$ cat src/rtl/sipo_pkg.sv
// Shared definitions for the serial link receive path: FSM state encoding
// and the default word width.
package sipo_pkg;

    typedef enum logic {
        ST_IDLE  = 1'b0,
        ST_SHIFT = 1'b1
    } state_e;

    localparam int unsigned WIDTH_DEFAULT = 4;

endpackage

$ cat src/rtl/sipo_rx.sv
// Serial-in parallel-out receiver: assembles WIDTH serial bits into a word,
// presents it on a valid/ready output, realigns on sync and flags overruns.
module sipo_rx
    import sipo_pkg::*;
#(
    parameter int unsigned WIDTH     = WIDTH_DEFAULT,
    parameter bit          LSB_FIRST = 1'b1
) (
    input  logic                     clk,
    input  logic                     rst,
    input  logic                     s_in,
    input  logic                     s_en,
    input  logic                     sync,
    output logic [WIDTH-1:0]         p_data,
    output logic                     p_valid,
    input  logic                     p_ready,
    output logic                     busy,
    output logic [$clog2(WIDTH)-1:0] bit_cnt,
    output logic                     overrun
);

    localparam int unsigned CW = $clog2(WIDTH);
    localparam logic [CW-1:0] LAST = CW'(WIDTH - 1);

    state_e           state_q, state_d;
    logic [WIDTH-1:0] sh_q, sh_d, sh_shift;
    logic [CW-1:0]    cnt_q, cnt_d;
    logic [WIDTH-1:0] pdata_q, pdata_d;
    logic             pvalid_q, pvalid_d;
    logic             ovr_q, ovr_d;

    always_comb begin
        if (LSB_FIRST) begin
            sh_shift = {s_in, sh_q[WIDTH-1:1]};
        end else begin
            sh_shift = {sh_q[WIDTH-2:0], s_in};
        end
    end

    always_comb begin
        sh_d     = sh_q;
        cnt_d    = cnt_q;
        state_d  = state_q;
        pdata_d  = pdata_q;
        pvalid_d = pvalid_q & ~p_ready;
        ovr_d    = 1'b0;
        if (sync) begin
            // Realignment: the shift register contents need no clearing, only
            // the count decides where the word boundary falls.
            if (s_en) begin
                sh_d    = sh_shift;
                cnt_d   = CW'(1);
                state_d = ST_SHIFT;
            end else begin
                cnt_d   = '0;
                state_d = ST_IDLE;
            end
        end else if (s_en) begin
            sh_d = sh_shift;
            if (cnt_q == LAST) begin
                cnt_d   = '0;
                state_d = ST_IDLE;
                if (pvalid_q && !p_ready) begin
                    ovr_d = 1'b1;
                end else begin
                    pdata_d  = sh_shift;
                    pvalid_d = 1'b1;
                end
            end else begin
                cnt_d   = cnt_q + CW'(1);
                state_d = ST_SHIFT;
            end
        end
    end

    always_ff @(posedge clk) begin
        if (rst) begin
            state_q  <= ST_IDLE;
            sh_q     <= '0;
            cnt_q    <= '0;
            pdata_q  <= '0;
            pvalid_q <= 1'b0;
            ovr_q    <= 1'b0;
        end else begin
            state_q  <= state_d;
            sh_q     <= sh_d;
            cnt_q    <= cnt_d;
            pdata_q  <= pdata_d;
            pvalid_q <= pvalid_d;
            ovr_q    <= ovr_d;
        end
    end

    assign p_data  = pdata_q;
    assign p_valid = pvalid_q;
    assign busy    = (state_q == ST_SHIFT);
    assign bit_cnt = cnt_q;
    assign overrun = ovr_q;

endmodule

$ cat config.mk
export PLATFORM = ihp-sg13g2
export DESIGN_NAME = sipo_rx
export DESIGN_NICKNAME = d
export VERILOG_FILES = /design/src/rtl/sipo_pkg.sv /design/src/rtl/sipo_rx.sv
export SDC_FILE = /design/constraint.sdc
export NUM_CORES = 1
export LEC_CHECK = 0
export ABC_AREA = 1
export BUFFER_PORTS_ARGS = -buffer_cell sg13g2_buf_1
export CAP_MARGIN = 20
export CORE_AREA = 18 18 81 84
export CTS_CLUSTER_DIAMETER = 60
export DETAILED_ROUTE_END_ITERATION = 12
export DIE_AREA = 0 0 99 102
export PLACE_DENSITY = 0.56
export REMOVE_ABC_BUFFERS = 1
export SLEW_MARGIN = 20
export SYNTH_ARGS = -nofsm -noshare
export SYNTH_HDL_FRONTEND = slang
export SYNTH_SLANG_ARGS = --single-unit
export TNS_END_PERCENT = 1
$ cat constraint.sdc
create_clock -name clk -period 0.8 [get_ports clk]
set_input_delay 0.16 -clock clk [delete_from_list [all_inputs] [get_ports clk]]
set_output_delay 0.16 -clock clk [all_outputs]
set_load 0.02 [all_outputs]
Yosys cells after proc, flatten, opt, wreduce, memory -nomap -nowiden
Cells that the tools add are included.

storage, ports and cells
  word-level logic and storage cells = 32
  flip-flop bits (word level) = 13
  output and inout bits = 9
  input port bits = 6

cells by class
  bitwise gates (word level) = 6
  eq/ne operators = 1
  reductions and logical operators = 5
  $add $sub $neg = 1
  mux-type cells = 13

operators with widths
  operator             count
  $mux 1               10
  $mux 2               3
  $not 1->1            5
  $reduce_and 4->1     1
  $reduce_or 4->1      1
  $add 2x1->2 const B  1
  $eq 2x2->1 const B   1
  $reduce_bool 2->1    1
  $and 1x1->1          1
  $logic_and 1x1->1    1
  $logic_not 1->1      1

Logic depth before layout (Yosys ltp)
Gate-level depths: netlist (run 1).

  word-level depth = 6
  gate-level depth with buffers = 6

Worst setup path before layout (run 1)
Ideal clock, no wire load.

  path kind = flip-flop to flip-flop
  start point = register cnt_q[0], in the netlist bit_cnt[0]
  end point = register pdata_q[0], in the netlist p_data[0]
  data required time = 0.679 ns
  data arrival time = 0.650 ns
  period minus slack after synthesis = 0.770 ns
  slack = 0.030 ns
  library setup time = 0.121 ns
  cell stages (with the launch flop) = 6
  path through = dfrbpq_1 nand2_2 nor2_2 nand2_2 nand2b_1 nor2b_1

on the way
  word-level cells in the longest chain between the ends = 2

ends and longest elaborated chain
  what                        RTL line       RTL
  from (decl)                 sipo_rx.sv:27  logic [CW-1:0] cnt_q, cnt_d;
  from (signal assigned)      sipo_rx.sv:87  cnt_q <= cnt_d;
  $eq 2x2->1                  sipo_rx.sv:60  if (cnt_q == LAST) begin
  $reduce_and 4->1 (no line)  -
  to (signal assigned)        sipo_rx.sv:88  pdata_q <= pdata_d;
  to (decl)                   sipo_rx.sv:28  logic [WIDTH-1:0] pdata_q, pdata_d;

No other way between the ends.
A chain may end at the register's enable or synchronous reset.

Worst setup path in the final report (run 1)
  start point = register cnt_q[0], in the netlist bit_cnt[0]
  end point = output bit_cnt[0]

RTL lines
  what       RTL line       RTL
  to (decl)  sipo_rx.sv:18  output logic [$clog2(WIDTH)-1:0] bit_cnt,

No word-level cell between the ends.

==> results of run 1 <==
[layer usage]
layer   up-vias  part of all wire  global-route usage
Metal1      259                 -                   -
Metal2      166              0.63              0.0677
Metal3        0              0.37              0.0312
Metal4        0                 0                   0
Metal5        -                 0                   0
[flip-flops by register name, summed over array words and instances, names as in the netlist]
register	cells
p_data	4
bit_cnt	2
overrun	1
p_valid	1
sh_q	3
busy	1
[what timing repair did]
item                       4_1_cts  5_1_grt
gates resized for setup          0        3
setup buffers                    0        2
setup endpoints to repair        0        6
[critical path, cell delays in order, from the launching register on]
cell and delay [ns]:
sg13g2_dfrbpq_2 0.21, sg13g2_buf_1 0.08, sg13g2_buf_1 0.12
[final timing paths]
path,from,to,slack (ns)
worst max-delay path,bit_cnt[0],bit_cnt[0],0.06
worst min-delay path,sync,bit_cnt[1],0.13
worst max register to register,bit_cnt[0],p_data[3],0.08
worst min register to register,sh_q[2],sh_q[1],0.32
[area by class of cell]
class,instances,area (um2),area share
Clock buffer,3,27.2,0.0217
Inverter,8,43.5,0.0347
Multi-Input combinational cell,36,328,0.262
Sequential cell,12,591,0.471
Tie cell,12,87.1,0.0694
Timing Repair Buffer,24,178,0.142
[cells by family after synthesis]
group,count (synthesis),synth area share
simple gates,25,0.231
flops,12,0.593
compound gates,11,0.101
buf+inv,9,0.0678
other cells,1,0.00733
[power by group]
part / internal (mW) / switching [mW]
combinational: 0.0225 / 0.0379
clock: 0.0752 / 0.120
sequential: 0.825 / 0.00588
[per-stage QoR]
stage	hold WS [ns]	total power [mW]	setup slack, ns
after floorplan	0.213	0.878	0.0296
after global placement	0.294	0.903	0.0145
after detailed placement	0.298	0.905	-0.00723
after CTS	0.128	1.09	0.0348
after global routing	0.119	1.13	-0.00607
final	0.127	1.09	0.0584
[synth_stat cells]
| master | count |
|---|---|
| sg13g2_nand2_1 | 4 |
| sg13g2_tiehi | 1 |
| sg13g2_nand2b_1 | 5 |
| sg13g2_nand3_1 | 4 |
| sg13g2_nand2_2 | 3 |
| sg13g2_a21oi_1 | 7 |
| sg13g2_nor4_1 | 1 |
| sg13g2_inv_1 | 8 |
| sg13g2_nor2b_1 | 5 |
| sg13g2_nor2_2 | 1 |
| sg13g2_buf_8 | 1 |
| sg13g2_o21ai_1 | 4 |
| sg13g2_nor3_1 | 2 |
| sg13g2_dfrbpq_1 | 12 |
==> run summary, run 1 <==
The worst setup path is launched from a register. The core occupancy in the finished layout is 0.313. The number of global-route vias before repair came out at 435.

Setup repair after global routing could not meet its margin everywhere. For this design the static power due to leakage is 172 nW. Clock tree synthesis selected as its root buffer the cell sg13g2_buf_2. The number of port buffers came out at 14. The post-synthesis register bit count was 12; the routed wire length on Metal4 was 0 um. The worst hold path passes through 2 cells.

In this run, CTS created clock tree buffers numbering 3. The latest clock arrival within the worst-skew pair came out at 0.17 ns. Final cycle utilization of the critical path: 0.927. After the first detailed-routing iteration, the DRC count stood at 24.

The logs give 17 for the standard-cell row count and 991 um2 for the combined area of all synthesized cells. The tools report the Metal3 layer wire length in the routed design as 552 um. Leaving out fill and tap cells, the most frequent cells in the layout are sg13g2_buf_1, sg13g2_tiehi, sg13g2_dfrbpq_1.

The maximum fanout along the worst path is 3, and the global-route usage over all layers is 0.0238. The non-filler instance count after layout was 95; the final hold violation count was 0. The worst hold path belongs to the class in2reg. The detailed router put a total of 959 um of wire on Metal2.

The count of different cell masters after synthesis is 14. The run gives 292 as the number of fill cells. The flow ran to the end, and the final reports show no timing, DRC or antenna violations. The number of H-tree branching levels is 1.

The final count of pins violating max slew was 0. The final wirelength was 1.51 mm; the remaining max-slew budget at the tightest pin was 0.935. The first global-routing pass estimated 2.56 mm of wire. The final routed DRC violation total is 0, and the sum of net half-perimeters after detailed placement is 1.25 mm.

The global route total overflow is 0, and the post-detailed-placement cell area is 1210 um2. Buffer levels on the longest clock path: 2. Between clock sinks in the finished design, the worst skew comes to 0.00150 ns.

The net count of the finished layout is 103. Data on the critical path is required at its endpoint by 0.64 ns. The share of final-layout standard cells stronger than drive strength 1 was 0.116. For the pin with the worst max-slew slack, the measured transition is 0.163 ns. Of all cell types, the one taking the most synthesized area is sg13g2_dfrbpq_1. The floorplan step set the die height to 102 um.

Max-cap violations in this run came to 0. TritonCTS built the clock tree. The overall via count from detail_route was 425. The tools report the share of synthesized area occupied by flip-flops and latches as 0.593.

The floorplan step defined a die boundary enclosing 10100 um2. Counting every sink on the clock net gives 12. The max-fanout violation count is 0. After routing, the total negative slack on setup checks comes to 0 ns.

Average via count per standard cell: 4.47. In this run the mean area of a mapped cell was 17.1 um2. The clock transition time at the flip-flop clock pins of the worst setup and hold paths is 0.07 ns, and the count of cells along the worst register-to-register path is 5. The library cell used most frequently in the layout, excluding fill and tap cells, is sg13g2_buf_1. The proportion of netlist area held by the largest area contributor is 0.593, and the number of ports placed on the die boundary is 15. Counting tap cells, the placed design contains a total of 90 instances.

Dividing total power by cell area gives a power density of 865 nW/um2. From left edge to right edge, the die measures 99 um. For the final antenna-violating net count, the log shows 0. The maximum clock frequency is 1.35 GHz, and the count of yosys warnings during synthesis is 1.

Dividing the detail-routed wire length by the instance count gives 15.9 um. The design received a total of 0 well taps at floorplan. The tools report the initial cell density of the core as 0.247. Element type at the critical path end: an output port. By area the synthesized netlist is led by sg13g2_dfrbpq_1, sg13g2_a21oi_1, sg13g2_nand2b_1, sg13g2_nor2b_1, sg13g2_inv_1. The run gives 0 as the number of antenna violations at the first check in global routing.

At the worst endpoint, the arrival time is 0.58 ns. Entering global routing, the biggest net connects 9 pins. The core region is 4010 um2.

The iteration count of the initial detailed-routing pass was 2; the number of inserted diodes was 0. In the synthesized netlist, the number of instances is 58. For this design, the CTS-stage hold fixing added 0 buffers.

At the end of routability-driven placement, the weighted congestion stood at 0.451. The maximum VDD drop is 6.74 mV, and the final critical path time including I/O delays and setup is 0.742 ns. Relative to the synthesized area, the layout overhead comes to 26.7%. Setup violations remaining at the end of the flow were counted as 0. Summing all non-filler instances in the final layout gives an area of 1260 um2. The type of the setup path with the least slack was reg2out.
Power figures use the tool's default switching activity.
==> inputs of run 2 (changes only) <==
Settings changed: PLACE_DENSITY 0.56 to 0.42, TNS_END_PERCENT 1 to unset.
==> run 2 against run 1 <==
Sequential power is essentially flat. Hold slack barely moved. Register-to-register slack about the same. Highest routed layer unchanged.
==> run summary, run 2 (same netlist as run 1, synthesis figures left out) <==
The flow ran to the end, and the final reports show no timing, DRC or antenna violations. Setup total negative slack on the finished layout was measured at 0 ns. At the end of routability-driven placement, the weighted congestion stood at 0.450. After detailed routing, the number of vias per cell comes to 4.59.

For the worst endpoint data arrival time, the log shows 0.57 ns. The max-fanout violation count was 0. Counting every sink on the clock net gives 12.

The type of the setup path with the least slack is reg2out. The final hold violation count was 0. Walking the worst path, the cells encountered are buf_2 > buf_1. For the final count of pins violating max slew, the log shows 0. The routed design has 1.60 mm of wire. The routed design uses 0 um of Metal4 wire.

Clock transition time at the flip-flop clock pins of the worst setup and hold paths: 0.07 ns. The tools report the startpoint class of the critical path as a register. The final cycle utilization of the critical path came out at 0.917. Uppermost metal layer occupied by signal nets: Metal3. The number of global-route vias before repair is 465. For the number of buffers inserted for hold repair after clock tree synthesis, the log shows 0. The share of final-layout standard cells stronger than drive strength 1 is 0.138.

For the post-detailed-placement cell area, the log shows 1210 um2. The first detailed-routing pass ran for 2 iterations. Maximum clock frequency: 1.36 GHz. The commonest non-fill, non-tap cell in the layout is sg13g2_buf_1. The sum of net half-perimeters after detailed placement was 1.34 mm. The maximum fanout along the worst path came out at 3. The floorplan step defined a die boundary enclosing 10100 um2.

For the final database, setup skew stands at 0.00199 ns. Final-stage net count: 102. The run gives 0 as the final antenna-violating net count. The analysis attributes to cell leakage a power of 171 nW. In this run the horizontal extent of the chip is 99 um. The number of flip-flops in the largest register is 4, and the initial cell density of the core is 0.247.

Pin count of the biggest net entering global routing: 9. Transition time at the pin with the least slew margin: 0.146 ns. The maximum single-stage delay on the critical path is 0.21 ns, and the global-route usage over all layers is 0.0253. Summing all non-filler instances in the final layout gives an area of 1260 um2.

The number of max-cap violations is 0. The global route total overflow is 0. Fill cells in the final layout number 291.

Measured along the y axis, the die boundary spans 102 um. The category of cells accounting for the largest share of critical-path delay is flip-flops. In the final routing, the length of wire on Metal2 measures 1.00 mm.

The number of instances in the placed design was 90; the area added between synthesis and finish was 26.7%. The final-layout worst hold slack is 0.127 ns, and the number of port buffers is 14. In the layout the commonest cells are sg13g2_buf_1, sg13g2_tiehi, sg13g2_dfrbpq_1. After detailed routing, the average wire length per cell comes to 17.1 um.

The run gives 0 as the number of antenna violations at the first check in global routing. Overall via count from detail_route: 431. Pin placement for this block handled 15 I/O pins. The element type at the critical path end is an output port. For the final routed DRC violation total, the log shows 0. The path class of the tightest hold or removal check is in2reg.

TritonCTS created 3 clock buffers. Tap insertion was completed with 0 tapcells. For this block, the initial DRC count from the detailed router was 18. TritonCTS built the clock tree.

For the worst-skew pair, the clock arrives at the later sink with an insertion delay of 0.17 ns. The clock passes through at most 2 buffers. For the required time of the critical path, the log shows 0.64 ns.

VDD sags by at most 2.63 mV. The run gives 0.942 as the remaining max-slew budget at the tightest pin. The number of inserted diodes was 0.

The tools report the root buffer cell as sg13g2_buf_2. The Metal3 layer wire length in the routed design was 600 um. For the number of H-tree branching levels, the log shows 1. For this design the ratio of total power to cell area is 869 nW/um2.

The floorplan has 17 rows. The run gives 0.313 as the core occupancy in the finished layout. Among all stages on the critical path, the largest delay is contributed by sg13g2_dfrbpq_2. Setup repair after global routing left no endpoint under its margin. For the non-filler instance count after layout, the log shows 94. After layout, the minimum clock period comes to 0.734 ns.

The wire length of the first global-routing pass came out at 2.74 mm. The count of final setup violators was 0; the critical path buffer and inverter count was 2. The tools report the area of the core as 4010 um2.
==> run 2: cell types whose count changed in the layout (fill, tap and decap cells not counted), sizes merged <==
| cell | previous run | this run |
|---|---|---|
| buf | 27 | 26 |
==> run 2: power by group <==
| group | switching [mW] | internal (mW) | total [mW] |
|---|---|---|---|
| Combinational | 0.0397 | 0.0245 | 0.0642 |
| Sequential | 0.00568 | 0.825 | 0.830 |
| Clock | 0.121 | 0.0753 | 0.197 |
| Total | 0.167 | 0.924 | 1.09 |
==> run 2: routing by layer <==
metal   GRT usage  up-vias
Metal5          0        -
Metal4          0        0
Metal3     0.0353        0
Metal2     0.0696      175
Metal1          -      256
==> run 2: area by class of cell <==
class | count | area (um2) | area share
multi-input cells | 36 | 334 | 0.266
clock buffers | 3 | 27.2 | 0.0217
tie cells | 12 | 87.1 | 0.0694
inverters | 8 | 43.5 | 0.0347
repair buffers | 23 | 172 | 0.137
flip-flops and latches | 12 | 591 | 0.471
==> run 2: worst reg2reg max path, stage delays in order (launching register included) <==
cell and delay (ns):
sg13g2_dfrbpq_2 0.21, sg13g2_nand2_2 0.06, sg13g2_nor2_2 0.09, sg13g2_buf_2 0.11, sg13g2_nand3_1 0.07, sg13g2_nand2_1 0.05, sg13g2_nor2b_1 0.04
==> run 2: repair_timing <==
action / in CTS / in global routing
setup buffers: 0 / 1
endpoints found under the setup margin: 0 / 4
gates resized for setup: 0 / 3
==> run 2: stage by stage <==
stage	worst slack (ns)	power (mW)
final	0.0661	1.09
after CTS	0.0404	1.10
after floorplan	0.0296	0.878
after detailed placement	0.000162	0.906
after global routing	0.000750	1.14
after global placement	0.0216	0.906
==> run 2: path summary, 6_finish.rpt <==
path	from	end	slack [ns]	cells past startpoint
setup / recovery	bit_cnt[0]	bit_cnt[0]	0.07	2
hold / removal	sync	bit_cnt[1]	0.13	2
setup reg to reg	bit_cnt[0]	p_data[2]	0.08	6
hold reg to reg	sh_q[3]	sh_q[2]	0.32	2
==> inputs of run 3 (changes only) <==
Settings changed: CORE_AREA 18 18 81 84 to 20 20 83 86, DIE_AREA 0 0 99 102 to 0 0 103 106, HOLD_SLACK_MARGIN set to 0.08.
==> run 3 against run 2 <==
Sequential share of layout area decreased by 0.54 points. Core utilization up 2.3 points. Die area increased by 8.1%. Routed wire length up 6.7%. Via count rose by 2.1%. Largest power group unchanged.
==> run summary, run 3 (same netlist as run 1, synthesis figures left out) <==
Clock-pin slew was measured on the worst setup and hold paths at 0.07 ns. For this run, the detailed router's first-pass iteration total came to 4. Relative to the synthesized area, the layout overhead comes to 28.2%. For the number of global-route vias before repair, the log shows 490. The clock arrives with 0.000374 ns of skew.

The number of antenna diodes in the final layout is 0. By startpoint and endpoint, the worst setup path is classified as reg2out. Setup violations remaining at the end of the flow were counted as 0.

For this run, the post-layout net count is 105. The root buffer cell is sg13g2_buf_2. The clock passes through at most 2 buffers.

The maximum VDD drop is 4.07 mV, and the final routed DRC violation total is 0. Summing all placed instances gives a cell area of 1220 um2. The analysis attributes to cell leakage a power of 159 nW. The global route total overflow was 0.

In this run the worst hold path is classified as in2reg. The count of buffers added on input and output ports is 14. The overall via count from detail_route is 440. The core region is 3770 um2. For the worst-skew pair, the clock arrives at the later sink with an insertion delay of 0.16 ns. The final cycle utilization of the critical path is 0.899.

The final antenna-violating net count was 0. The run gives 12 as the number of design-rule violations left by the first detailed-router iteration. For this design the top-level I/O count stands at 15.

In the routed layout, each cell is associated on average with a via count of 4.54. The final hold violation count is 0, and the number of clock sinks is 12. The share of final-layout standard cells stronger than drive strength 1 is 0.113, and the post-route cell area is 1270 um2. The remaining max-slew budget at the tightest pin is 0.935, and the die width is 103 um. The flow ran to the end, and the final reports show no timing, DRC or antenna violations.

The tool flagged a number of max-cap violations equal to 0. The average wire length per cell after detail routing is 17.6 um, and the standard-cell row count is 16. At the pin with the least slew margin, the transition time is 0.163 ns. Pin count of the biggest net entering global routing: 9. In this run, CTS created clock tree buffers numbering 3. The run gives 939 um as the wire length on Metal2. The die is 106 um tall. The worst setup path is launched from a register. For the number of antenna violations at the first check in global routing, the log shows 0. The worst endpoint data arrival time is 0.56 ns, and the maximum fanout along the worst path is 3. Routability-driven placement finished with a final weighted congestion of 0.472. The Metal3 layer wire length in the routed design came out at 762 um. Excluding fillers, the count of instances in the completed layout stands at 97. Data on the critical path is required at its endpoint by 0.64 ns. The tools report the initial cell density of the core as 0.262. The worst setup slack after placement was 0.00858 ns. The number of instances in the placed design came out at 92. Once detailed placement completed, the half-perimeter wirelength came to 1.37 mm. Setup repair after global routing could not meet its margin everywhere. The number of H-tree branching levels is 1, and the max-fanout violation count is 0.

The post-route worst setup slack is 0.0807 ns, and the number of flip-flops in the largest register is 4. The run gives 263 as the number of fill cells. The logs give 0 for the final count of pins violating max slew and 1.71 mm for the final wirelength. For this floorplan the total number of well-tap instances is 0. In this run, post-CTS hold repair placed 0 buffers. Static timing analysis puts the maximum clock frequency at 1.39 GHz. Leaving out fill and tap cells, the most frequent cells in the layout are sg13g2_buf_1, sg13g2_tiehi, sg13g2_dfrbpq_1. Summed over all failing endpoints, the final setup total negative slack is 0 ns.

The floorplan step defined a die boundary enclosing 10900 um2. The overall power of the completed layout is 1.09 mW. The routed design could run at a clock period as short as 0.719 ns.

The worst setup path is captured at an output port. The tools report the routed wire length on Metal4 as 9 um. The power density normalized to cell area came out at 857 nW/um2.

TritonCTS built the clock tree. The first global-routing pass estimated 2.82 mm of wire. The library cell used most frequently in the layout, excluding fill and tap cells, is sg13g2_buf_1. Global-route usage over all layers: 0.0246.
## run 3: cell count changes in the layout (fill, tap and decap cells not counted)
cell | before | now
sg13g2_nand2b_2 | 1 | 0
sg13g2_buf_2 | 6 | 5
sg13g2_nand2b_1 | 4 | 5
sg13g2_buf_1 | 20 | 24
## run 3: worst max-delay path: stages, from the launching register on
cell and delay [ns]:
sg13g2_dfrbpq_2 0.20, sg13g2_buf_1 0.09, sg13g2_buf_2 0.11
## run 3: stage by stage
| stage | utilization | hold WS, ns |
|---|---|---|
| 2_1_floorplan | - | 0.213 |
| 5_1_grt | 0.337 | 0.190 |
| 4_1_cts | 0.331 | 0.168 |
| 3_5_place_dp | 0.324 | 0.303 |
| 3_3_place_gp | 0.324 | 0.306 |
| 6_report | 0.337 | 0.177 |
## run 3: area by class of cell
| type | count | area (um2) | area share |
|---|---|---|---|
| Sequential cell | 12 | 591 | 0.466 |
| Multi-Input combinational cell | 36 | 328 | 0.259 |
| Timing Repair Buffer | 26 | 192 | 0.151 |
| Tie cell | 12 | 87.1 | 0.0686 |
| Inverter | 8 | 43.5 | 0.0343 |
| Clock buffer | 3 | 27.2 | 0.0214 |
## run 3: report_power, final
| group | internal, mW | total, mW | switching, mW |
|---|---|---|---|
| Combinational | 0.0240 | 0.0639 | 0.0399 |
| Sequential | 0.825 | 0.831 | 0.00563 |
| Clock | 0.0752 | 0.194 | 0.119 |
## run 3: timing repair
| action | in CTS | in global routing |
|---|---|---|
| endpoints found under the hold margin | 0 | 0 |
| setup buffers | 0 | 2 |
| setup endpoints to repair | 0 | 7 |
| gates resized for setup | 0 | 4 |
## run 3: final timing paths
path                            cells after the start        from          to  slack, ns
worst min register to register                      2  bit_cnt[1]  bit_cnt[1]       0.31
worst max-delay path                                2  bit_cnt[0]  bit_cnt[0]       0.08
worst max register to register                      6  bit_cnt[1]   p_data[2]       0.08
worst min-delay path                                3        s_in     sh_q[3]       0.18
## run 3: metal layers
| metal | up-vias | global-route usage | share of wire |
|---|---|---|---|
| Metal1 | 261 | - | - |
| Metal2 | 177 | 0.0630 | 0.55 |
| Metal3 | 2 | 0.0388 | 0.45 |
| Metal4 | 0 | 0 | 0.0053 |
| Metal5 | - | 0 | 0 |
